==> config.mk <==
export PLATFORM = asap7
export DESIGN_NAME = param_rr_mux
export DESIGN_NICKNAME = d
export VERILOG_FILES = /design/src/rtl/param_rr_mux.sv
export SDC_FILE = /design/constraint.sdc
export NUM_CORES = 1
export LEC_CHECK = 0
export ABC_AREA = 0
export BUFFER_PORTS_ARGS = -buffer_cell BUFx2_ASAP7_75t_R
export CORE_ASPECT_RATIO = 0.8
export CORE_MARGIN = 1
export CORE_UTILIZATION = 62
export CORNER = TC
export CTS_CLUSTER_SIZE = 16
export DETAILED_ROUTE_END_ITERATION = 12
export GPL_ROUTABILITY_DRIVEN = 1
export PLACE_DENSITY = 0.87
export REMOVE_ABC_BUFFERS = 1
export SLEW_MARGIN = 20
export SYNTH_ARGS = -nofsm -noshare
export SYNTH_HDL_FRONTEND = slang
export SYNTH_SLANG_ARGS = --single-unit
==> constraint.sdc <==
# times in ps, capacitances in fF
create_clock -name clk -period 400 [get_ports clk]
set_clock_uncertainty 5 [all_clocks]
set_input_delay 20 -clock clk [delete_from_list [all_inputs] [get_ports clk]]
set_output_delay 20 -clock clk [all_outputs]
set_load 2 [all_outputs]
==> src/rtl/param_rr_mux.sv <==
// param_rr_mux: N-channel, W-bit registered multiplexer with valid/ready
// handshakes on every port. Channels are chosen either by an external
// select (mode=0) or by round-robin arbitration (mode=1). A single output
// register stage decouples the producers from the consumer.
//
// Optional feature: define MUX_COUNT_EN to add the 16-bit xfer_count port,
// which counts completed output transfers.
module param_rr_mux #(
    parameter int WIDTH    = 4,
    parameter int CHANNELS = 4,
    localparam int SELW    = $clog2(CHANNELS)
) (
    input  logic                      clk,
    input  logic                      reset,
    input  logic                      mode,
    input  logic [SELW-1:0]           sel,
    input  logic [CHANNELS-1:0]       in_valid,
    input  logic [CHANNELS*WIDTH-1:0] in_data,
    output logic [CHANNELS-1:0]       in_ready,
    output logic                      out_valid,
    output logic [WIDTH-1:0]          out_data,
    output logic [SELW-1:0]           out_chan,
    input  logic                      out_ready
`ifdef MUX_COUNT_EN
    ,
    output logic [15:0]               xfer_count
`endif
);

    // Last channel granted in round-robin mode; the search starts just after it.
    logic [SELW-1:0]  ptr;

    // Per-channel view of the packed input bus.
    logic [WIDTH-1:0] ch_data [CHANNELS];

    logic             load_en;
    logic             take;
    logic             grant_found;
    logic [SELW-1:0]  grant_idx;
    logic [WIDTH-1:0] grant_data;
    logic             sel_in_range;
    logic [SELW:0]    cand_wide;
    logic [SELW-1:0]  cand;

    for (genvar g = 0; g < CHANNELS; g++) begin : g_split
        assign ch_data[g] = in_data[g*WIDTH +: WIDTH];
    end

    // The output register may accept new data when empty or being drained.
    assign load_en      = !out_valid || out_ready;
    assign sel_in_range = ({1'b0, sel} < (SELW+1)'(CHANNELS));
    assign take         = load_en && grant_found && !reset;

    // Pick the granted channel: external select, or first valid after ptr.
    always_comb begin
        grant_found = 1'b0;
        grant_idx   = '0;
        grant_data  = '0;
        cand_wide   = '0;
        cand        = '0;
        if (!mode) begin
            if (sel_in_range && in_valid[sel]) begin
                grant_found = 1'b1;
                grant_idx   = sel;
                grant_data  = ch_data[sel];
            end
        end else begin
            for (int k = 1; k <= CHANNELS; k++) begin
                cand_wide = {1'b0, ptr} + (SELW+1)'(k);
                if (cand_wide >= (SELW+1)'(CHANNELS)) begin
                    cand_wide = cand_wide - (SELW+1)'(CHANNELS);
                end
                cand = cand_wide[SELW-1:0];
                if (!grant_found && in_valid[cand]) begin
                    grant_found = 1'b1;
                    grant_idx   = cand;
                    grant_data  = ch_data[cand];
                end
            end
        end
    end

    // Only the granted channel sees ready, and only when the register can load.
    always_comb begin
        in_ready = '0;
        for (int i = 0; i < CHANNELS; i++) begin
            if (take && (grant_idx == SELW'(i))) begin
                in_ready[i] = 1'b1;
            end
        end
    end

    // Output register and round-robin pointer; reset discards held data.
    always_ff @(posedge clk) begin
        if (reset) begin
            out_valid <= 1'b0;
            out_data  <= '0;
            out_chan  <= '0;
            ptr       <= SELW'(CHANNELS - 1);
        end else if (load_en) begin
            if (take) begin
                out_valid <= 1'b1;
                out_data  <= grant_data;
                out_chan  <= grant_idx;
                if (mode) begin
                    ptr <= grant_idx;
                end
            end else begin
                out_valid <= 1'b0;
            end
        end
    end

`ifdef MUX_COUNT_EN
    // Count completed output transfers; wraps naturally at 16 bits.
    always_ff @(posedge clk) begin
        if (reset) begin
            xfer_count <= '0;
        end else if (out_valid && out_ready) begin
            xfer_count <= xfer_count + 16'd1;
        end
    end
`else
    // Transfer counting disabled: no counter state exists in this build.
`endif

endmodule
==> results_dict.tcl, run 1 <==
set metrics [dict create \
    power_density_nw_per_um2 4230 \
    totalWireLength_um 515 \
    power_leakage_nw 23.8 \
    wl_per_cell_um 1.67 \
    period_needed_ps 355 \
    timing.critical_path.mode_cell "OR3x1_ASAP7_75t_R" \
    syn_to_final_growth_pct 11.1 \
    clock_path_buffers 2 \
    rsz0062_at_grt "no" \
    cp-start-kind "flip-flop" \
    yosys.cell_count.top_type "INVx1_ASAP7_75t_R" \
    drt_first_iter_violations 59 \
    grt_max_degree 30 \
    postSynth.topFlopCell "DFFHQNx1_ASAP7_75t_R" \
    power.switching_w 0.0000486 \
    whs_ps 12.2 \
    gp_routability_congestion 0.515 \
    r2r.worst_path.cells 7 \
    slew_headroom 0.695 \
    number_of_cts_inserted_buffers 3 \
    post_route_cells_drive_above_1_share 0.420 \
    vdd.ir_drop.worst_mv 1.03 \
    synth_cells 241 \
    fmaxAchievable_ghz 2.81 \
    dr.pass1.iters 4 \
    post-synth-top-area-fraction 0.103 \
    floorplan.rows 20 \
    path_max_fanout 11 \
    switching_share 0.406 \
    timing.hold.worst_path_depth 3 \
    clock-root-buffer "BUFx2_ASAP7_75t_R" \
    clock_pin_slew_on_the_worst_setup_and_hold_paths_ps 19 \
    critical_path.max_stage_delay_ps 81 \
    place.port_buffers 36 \
    cp_num_cells 7 \
    total_power_w 0.000120 \
    crit_path_end_kind "primary output" \
    ys_top_cells_by_count "INVx1_ASAP7_75t_R (24), AND2x2_ASAP7_75t_R (23), AO21x1_ASAP7_75t_R (21)" \
    die_x_um 9.16 \
    num_io_pins 37 \
    wire_length_of_the_first_global_routing_pass_um 868 \
    report.final.slew_viol_count 0 \
    setup_violations 0 \
    route.detailed.drc 0 \
    clock_share_of_power 0.163 \
    sum_of_buffers_and_inverters_on_the_critical_path 3 \
    dpl_worst_slack_ps 93.4 \
    tritoncts "done" \
    drt.antenna.violating_nets 0 \
    routed_via_density 7.19 \
    htree_num_levels 1 \
    post-route-util 0.734 \
    place_hpwl_um 416 \
    synth-async-reset-ratio 0 \
    worst-endpoint-arrival_ps 330 \
    max_cap_viol 0 \
    synth_warnings 1 \
    global_route.usage.total 0.0920 \
    critical_path.slowest_cell "DFFHQNx1_ASAP7_75t_R" \
    via_count_of_the_first_global_routing_pass 1974 \
    setup_slack_ps 44.6 \
    timing_hold_violations_final 0 \
    clkLatencyLatePin_ps 39 \
    grt_remaining_overflow 0 \
    hold_class "input port to flip-flop" \
    via_count 2223 \
    crit_path_cell_chain "BUFx3, OR3x1, AO21x1, AO32x1, OR3x1, INVx2, BUFx2" \
    tightest_slew_ps 97.6 \
    cts.sinks 9 \
    internal_power_w 0.0000710 \
    timing.critical_path.max_delay_family "flip-flops" \
    seq_pwr_share 0.271 \
    avgSynthCellArea_um2 0.105 \
    result_of_the_run "finished, final reports clean" \
    part_of_the_total_power_dissipated_in_combinational_logic 0.566 \
    synth_top_cells_by_area "DFFHQNx1_ASAP7_75t_R (10%), OA211x2_ASAP7_75t_R (8.7%), AND2x2_ASAP7_75t_R (7.9%)" \
    die-height_um 7.73 \
    critical_path_data_required_time_ps 375 \
    ys_seq_area_frac 0.103 \
    final_nets 296 \
    post_cts.repair.setup_buffers 0 \
    path_class "flip-flop to primary output" \
    fp.dieArea_um2 70.7 \
    synth.cell_area_um2 25.4 \
    timing.final.crit_share 0.888 \
    antenna_cells 0 \
    netlist.top_cell.by_area "DFFHQNx1_ASAP7_75t_R" \
    design.core.area_um2 38.5 \
    postSynthRegisterBits 9 \
    yosys.cell_types.count 34 \
    floorplan.initialDensity 0.660 \
]
[worst register-to-register path: cells and delay by family (launching register included)]
| family | cells | stage delay [ps] |
|---|---|---|
| compound gates | 4 | 124 |
| buf+inv | 2 | 70 |
| flops | 1 | 83 |
| simple gates | 1 | 24 |
[layout make-up]
type / instances / area, um2
Fill cell: 225 / 10.2
Timing Repair Buffer: 42 / 3.13
Inverter: 27 / 1.27
Clock buffer: 4 / 0.292
Sequential cell: 9 / 2.62
Multi-Input combinational cell: 187 / 19.8
Tap cell: 40 / 1.17
[worst paths after layout]
kind	from	end	slack, ps
setup / recovery	ptr[1]	in_ready[3]	45
setup reg to reg	ptr[1]	out_data[3]	89
hold reg to reg	out_chan[0]	out_chan[0]	58
hold / removal	out_ready	out_valid	12
[routing by layer]
layer | part of all wire | routed length (um) | GRT usage | up-vias
M1 | - | - | - | 916
M2 | 0.41 | 209 | 0.221 | 1156
M3 | 0.46 | 236 | 0.176 | 133
M4 | 0.10 | 54 | 0.0198 | 18
M5 | 0.027 | 14 | 0.0300 | 0
M6 | 0 | 0 | 0 | 0
M7 | 0 | 0 | 0 | -
[sequential cells by signal, indices dropped and copies added (netlist names)]
register / flops
out_chan: 2
out_data: 4
out_valid: 1
ptr: 2
[cells by family (layout without fill, tap and decap cells)]
kind of cell | count (synthesis) | count (layout) | synth area share
AOI/OAI and AO/OA | 92 | 92 | 0.439
buffers and inverters | 45 | 73 | 0.119
DFF | 9 | 9 | 0.103
and+or+nand+nor | 95 | 95 | 0.338
[metrics by stage]
| step | std cells | instance area [um2] | TNS, ps |
|---|---|---|---|
| floorplan | 223 | 23.6 | -25.2 |
| finish | 309 | 28.2 | 0 |
| global placement | 304 | 27.9 | 0 |
| global route | 309 | 28.2 | 0 |
| CTS | 309 | 28.2 | 0 |
| detailed placement | 304 | 27.9 | 0 |
[placed cells by master (no fill, tap or decap), types with 2 or more instances in the layout]
cell type	count
BUFx2_ASAP7_75t_R	41
INVx1_ASAP7_75t_R	24
AND2x2_ASAP7_75t_R	23
AO21x1_ASAP7_75t_R	21
OA211x2_ASAP7_75t_R	19
NOR2x1_ASAP7_75t_R	19
NAND2x1_ASAP7_75t_R	15
AOI21x1_ASAP7_75t_R	12
AND3x1_ASAP7_75t_R	10
OR2x2_ASAP7_75t_R	10
AOI211x1_ASAP7_75t_R	9
DFFHQNx1_ASAP7_75t_R	9
OR3x1_ASAP7_75t_R	8
OA21x2_ASAP7_75t_R	7
OAI21x1_ASAP7_75t_R	7
BUFx3_ASAP7_75t_R	5
AO32x1_ASAP7_75t_R	4
AO221x1_ASAP7_75t_R	4
OAI22x1_ASAP7_75t_R	4
AND4x1_ASAP7_75t_R	3
INVx2_ASAP7_75t_R	2
OR4x1_ASAP7_75t_R	2
OA31x2_ASAP7_75t_R	2
AND5x1_ASAP7_75t_R	2
[repair_timing]
item	in CTS	in global routing
hold buffers	1	0
gates resized for setup	0	0
endpoints found under the setup margin	0	0
endpoints found under the hold margin	2	0
[power by group through the flow]
stage | clock (W) | combinational, W | sequential [W]
5_1_grt | 0.0000208 | 0.0000708 | 0.0000325
3_3_place_gp | 0 | 0.0000667 | 0.0000332
6_report | 0.0000195 | 0.0000677 | 0.0000324
4_1_cts | 0.0000195 | 0.0000675 | 0.0000324
2_1_floorplan | 0 | 0.0000468 | 0.0000353
3_5_place_dp | 0 | 0.0000673 | 0.0000333
No activity file was read; power rests on OpenSTA's default activity.
==> run 2: changes to the inputs <==
CORE_ASPECT_RATIO = 0.7   (was 0.8)
==> results_dict.tcl, run 2 (same netlist as run 1, synthesis figures left out) <==
set metrics [dict create \
    result_of_the_run "finished, final reports clean" \
    place.port_buffers 36 \
    die-height_um 7.36 \
    post_cts.repair.setup_buffers 0 \
    tritoncts "done" \
    timing.rr.start "ptr[1]" \
    internal_power_w 0.0000709 \
    flip_flop_count_of_the_largest_register_all_copies_and_words_added 4 \
    post_route_insts_no_fill 307 \
    post_route_cells_drive_above_1_share 0.420 \
    critical_path.max_stage_delay_ps 78 \
    gp_routability_congestion 0.535 \
    htree_num_levels 1 \
    drt.antenna.violating_nets 0 \
    global_route.usage.total 0.0983 \
    largest-register "out_data" \
    dr.pass1.iters 4 \
    seq_pwr_share 0.268 \
    crit_path_cell_chain "INVx1, OR3x1, AO21x1, AO32x1, OR3x1, INVx2, BUFx2" \
    hold_class "input port to flip-flop" \
    place_inst 302 \
    report.final.slew_viol_count 0 \
    drt_first_iter_violations 52 \
    startpoint "ptr[0]" \
    cp_num_cells 7 \
    dpl_worst_slack_ps 83.0 \
    part_of_the_total_power_dissipated_in_combinational_logic 0.563 \
    fmaxAchievable_ghz 2.72 \
    fp.dieArea_um2 71.0 \
    timing.critical_path.mode_cell "OR3x1_ASAP7_75t_R" \
    syn_to_final_growth_pct 10.9 \
    wl_per_cell_um 1.80 \
    cp-start-kind "flip-flop" \
    clock_pin_slew_on_the_worst_setup_and_hold_paths_ps 21 \
    regToRegEndpoint "out_data[3]" \
    critical_path_data_required_time_ps 375 \
    endpoint "in_ready[3]" \
    floorplan.rows 19 \
    power.switching_w 0.0000501 \
    cts.sinks 9 \
    most_used_cells_in_the_layout_excluding_fill_and_tap_cells "BUFx2_ASAP7_75t_R (41), INVx1_ASAP7_75t_R (24), AND2x2_ASAP7_75t_R (23)" \
    setup_violations 0 \
    switching_share 0.414 \
    sum_of_buffers_and_inverters_on_the_critical_path 3 \
    clock-root-buffer "BUFx2_ASAP7_75t_R" \
    m4_wirelength_um 64 \
    route.detailed.drc 0 \
    timing.reg2reg.setup_slack_ps 75 \
    timing.critical_path.max_delay_family "buffers and inverters" \
    period_needed_ps 368 \
    clkLatencyLatePin_ps 40 \
    via_count 2338 \
    clock_share_of_power 0.169 \
    setup_slack_ps 32.4 \
    die_x_um 9.65 \
    crit_path_end_kind "primary output" \
    finalSetupTns_ps 0 \
    wire_length_of_the_first_global_routing_pass_um 892 \
    path_class "flip-flop to primary output" \
    grt_remaining_overflow 0 \
    r2r.worst_path.cells 8 \
    grt_max_degree 23 \
    timing.final.crit_share 0.919 \
    path_max_fanout 12 \
    power_density_nw_per_um2 4290 \
    critical_path.slowest_cell "DFFHQNx1_ASAP7_75t_R" \
    whs_ps 7.47 \
    final_nets 296 \
    rsz0062_at_grt "no" \
    m3_length_um 259 \
    design.core.area_um2 39.1 \
    power_leakage_nw 23.8 \
    place_hpwl_um 440 \
    number_of_cts_inserted_buffers 3 \
    tightest_slew_ps 98.1 \
    totalWireLength_um 554 \
    vdd.ir_drop.worst_mv 1.10 \
    floorplan.initialDensity 0.651 \
    post-route-util 0.722 \
    worst-endpoint-arrival_ps 343 \
    via_count_of_the_first_global_routing_pass 2072 \
    antenna_cells 0 \
    num_io_pins 37 \
    slew_headroom 0.694 \
    m2Wirelength_um 215 \
    routed_via_density 7.62 \
    timing_hold_violations_final 0 \
    top_regs "out_data (4), out_chan (2), ptr (2)" \
    clock_path_buffers 2 \
    ctsResizeCount 0 \
    max_cap_viol 0 \
    most_common_cell_after_layout_fill_and_taps_aside "BUFx2_ASAP7_75t_R" \
]
run 2: cell counts in the layout (fill, tap and decap cells not counted):
Identical to the previous run, type by type.
run 2: how the worst min path moves through the flow:
stage | cells past startpoint | startpoint | slack [ps] | endpoint
after floorplan | 1 | reset | 10 | out_data[0]
after global placement | 2 | reset | 43 | out_data[2]
after detailed placement | 2 | reset | 44 | out_data[0]
after CTS | 3 | out_ready | 8 | out_valid
after global routing | 3 | out_ready | 7 | out_valid
final | 3 | out_ready | 7 | out_valid
run 2: through the flow:
| stage | power [W] | area, um2 |
|---|---|---|
| finish | 0.000121 | 28.2 |
| global route | 0.000125 | 28.2 |
| CTS | 0.000121 | 28.2 |
| detailed placement | 0.000101 | 27.8 |
| global placement | 0.000100 | 27.8 |
| floorplan | 0.0000821 | 23.6 |
run 2: layout make-up:
cell class / count / area, um2
well taps: 38 / 1.11
repair buffers: 42 / 3.13
clock buffers: 4 / 0.292
flip-flops and latches: 9 / 2.62
fillers: 229 / 10.9
inverters: 27 / 1.27
multi-input cells: 187 / 19.8
run 2: power by group through the flow:
| stage | Sequential (W) | Clock [W] | Combinational, W |
|---|---|---|---|
| final | 0.0000325 | 0.0000204 | 0.0000681 |
| after global routing | 0.0000326 | 0.0000216 | 0.0000710 |
| after CTS | 0.0000325 | 0.0000203 | 0.0000678 |
| after detailed placement | 0.0000335 | 0 | 0.0000675 |
| after global placement | 0.0000333 | 0 | 0.0000668 |
| after floorplan | 0.0000353 | 0 | 0.0000468 |
run 2: routing by layer:
layer | track usage | part of all wire | vias to the layer above
M7 | 0 | 0 | -
M6 | 0 | 0 | 0
M5 | 0.0206 | 0.025 | 0
M4 | 0.0334 | 0.12 | 19
M3 | 0.191 | 0.47 | 151
M2 | 0.232 | 0.39 | 1252
M1 | - | - | 916
run 2: what timing repair did:
item                                   CTS  global route
setup endpoints to repair                0             0
endpoints found under the hold margin    2             0
hold buffers                             1             0
run 2: worst register-to-register path: stages (launching register included):
cell                  delay (ps)
DFFHQNx1_ASAP7_75t_R          70
BUFx3_ASAP7_75t_R             40
INVx1_ASAP7_75t_R             22
BUFx3_ASAP7_75t_R             40
AO21x1_ASAP7_75t_R            37
OR2x2_ASAP7_75t_R             23
OA211x2_ASAP7_75t_R           35
OA21x2_ASAP7_75t_R            25
OA31x2_ASAP7_75t_R            24
==> run 3: changes to the inputs <==
CORE_UTILIZATION = 55   (was 62)
PLACE_DENSITY = 0.78   (was 0.87)
RECOVER_POWER = 50   (was unset)
==> results_dict.tcl, run 3 (same netlist as run 1, synthesis figures left out) <==
set metrics [dict create \
    rsz0062_at_grt "no" \
    tritoncts "done" \
    top_regs "out_data (4), out_chan (2), ptr (2)" \
    m4_wirelength_um 74 \
    worstHoldStart "out_ready" \
    sum_of_buffers_and_inverters_on_the_critical_path 3 \
    critical_path.slowest_cell "DFFHQNx1_ASAP7_75t_R" \
    ctsResizeCount 0 \
    global_route.usage.total 0.0826 \
    totalWireLength_um 526 \
    dr.pass1.iters 2 \
    report.final.slew_viol_count 0 \
    place_inst 304 \
    finalSetupTns_ps 0 \
    period_needed_ps 356 \
    timing.reg2reg.setup_slack_ps 88 \
    timing.final.crit_share 0.889 \
    cp-start-kind "flip-flop" \
    vdd.ir_drop.worst_mv 1.21 \
    path_class "flip-flop to primary output" \
    total_power_w 0.000120 \
    final.fill_count 265 \
    flip_flop_count_of_the_largest_register_all_copies_and_words_added 4 \
    num_io_pins 37 \
    slew_headroom 0.715 \
    post_route_insts_no_fill 309 \
    wl_per_cell_um 1.70 \
    timing_hold_violations_final 0 \
    route.detailed.drc 0 \
    grt_max_degree 30 \
    max_cap_viol 0 \
    m2Wirelength_um 211 \
    seq_area_um2 2.62 \
    timing.critical_path.max_delay_family "flip-flops" \
    crit_path_end_kind "primary output" \
    via_count_of_the_first_global_routing_pass 1929 \
    r2r.worst_path.cells 7 \
    place_hpwl_um 418 \
    largest-register "out_data" \
    place.port_buffers 36 \
    clock_pin_slew_on_the_worst_setup_and_hold_paths_ps 19 \
    footprint_of_the_multi_input_gates_um2 19.7 \
    whs_endpoint "out_valid" \
    critical_path.max_stage_delay_ps 86 \
    floorplan.initialDensity 0.585 \
    clock-root-buffer "BUFx2_ASAP7_75t_R" \
    wire_length_of_the_first_global_routing_pass_um 839 \
    most_common_cell_after_layout_fill_and_taps_aside "BUFx2_ASAP7_75t_R" \
    drt.antenna.violating_nets 0 \
    final_nets 296 \
    dpl_cell_area_um2 27.9 \
    worst-endpoint-arrival_ps 331 \
    drt_first_iter_violations 35 \
    grt_remaining_overflow 0 \
    result_of_the_run "finished, final reports clean" \
    regToRegEndpoint "out_data[3]" \
    htree_num_levels 1 \
    number_of_cts_inserted_buffers 3 \
    fmaxAchievable_ghz 2.81 \
    most_used_cells_in_the_layout_excluding_fill_and_tap_cells "BUFx2_ASAP7_75t_R (41), INVx1_ASAP7_75t_R (24), AND2x2_ASAP7_75t_R (24)" \
    critical_path_data_required_time_ps 375 \
    path_max_fanout 13 \
    timing.rr.start "ptr[1]" \
    post_route_cells_drive_above_1_share 0.420 \
    antenna_cells 0 \
    cts.sinks 9 \
    hold_class "input port to flip-flop" \
    setup_violations 0 \
    design.core.area_um2 43.4 \
    floorplan.rows 20 \
    power_leakage_nw 23.7 \
    clock_path_buffers 2 \
    gp_routability_congestion 0.524 \
    clkLatencyLatePin_ps 40 \
    syn_to_final_growth_pct 10.9 \
    top_layer "M5" \
    die_x_um 10.1 \
    m3_length_um 223 \
    timing.hold.worst_path_depth 3 \
    via_count 2235 \
    layout.cell_area.non_filler_um2 28.2 \
    die-height_um 7.69 \
    tightest_slew_ps 91.3 \
    power_density_nw_per_um2 4250 \
    crit_path_cell_chain "BUFx3, AND4x1, OAI21x1, AO32x1, OR3x1, INVx2, BUFx2" \
    fp.dieArea_um2 77.8 \
    routed_via_density 7.23 \
]
[run 3: worst reg2reg max path: cells and delay by family (launching register included)]
family / cells / stage delay, ps
AOI/OAI and AO/OA: 4 / 121
buffers and inverters: 2 / 71
DFF: 1 / 86
and+or+nand+nor: 1 / 24
[run 3: final cells by class]
type	instances	area share
inverter	27	0.0450
multi-input combinational	187	0.699
clock buffer	4	0.0103
tap	40	0.0414
sequential	9	0.0931
timing repair buffer	42	0.111
[run 3: worst max path at each step]
stage	startpoint	endpoint	slack, ps	depth (start not counted)
floorplan	ptr[0]	in_ready[3]	-10	6
global placement	ptr[1]	in_ready[3]	92	7
detailed placement	ptr[1]	in_ready[3]	91	7
CTS	ptr[1]	in_ready[3]	44	7
global route	ptr[1]	in_ready[3]	31	7
finish	ptr[1]	in_ready[3]	44	7
[run 3: per-stage QoR]
step | hold slack [ps] | utilization | worst slack [ps]
global placement | 42.3 | 0.642 | 92.4
finish | 9.71 | 0.649 | 44.2
global route | 8.75 | 0.649 | 31.0
detailed placement | 42.6 | 0.642 | 91.0
CTS | 9.77 | 0.650 | 44.1
floorplan | 9.71 | - | -10.4
[run 3: metal layers]
metal | vias to the layer above | track usage
M1 | 916 | -
M7 | - | 0
M4 | 21 | 0.0310
M6 | 0 | 0
M2 | 1148 | 0.210
M5 | 0 | 0.0208
M3 | 150 | 0.143
[run 3: power breakdown]
group / total, W / switching [W] / internal, W
combinational: 0.0000677 / 0.0000371 / 0.0000305
sequential: 0.0000323 / 0.00000213 / 0.0000302
clock: 0.0000197 / 0.00000963 / 0.0000101
[run 3: repair_timing]
| item | 4_1_cts | 5_1_grt |
|---|---|---|
| hold endpoints to repair | 3 | 0 |
| setup buffers | 0 | 0 |
| hold buffers | 1 | 0 |
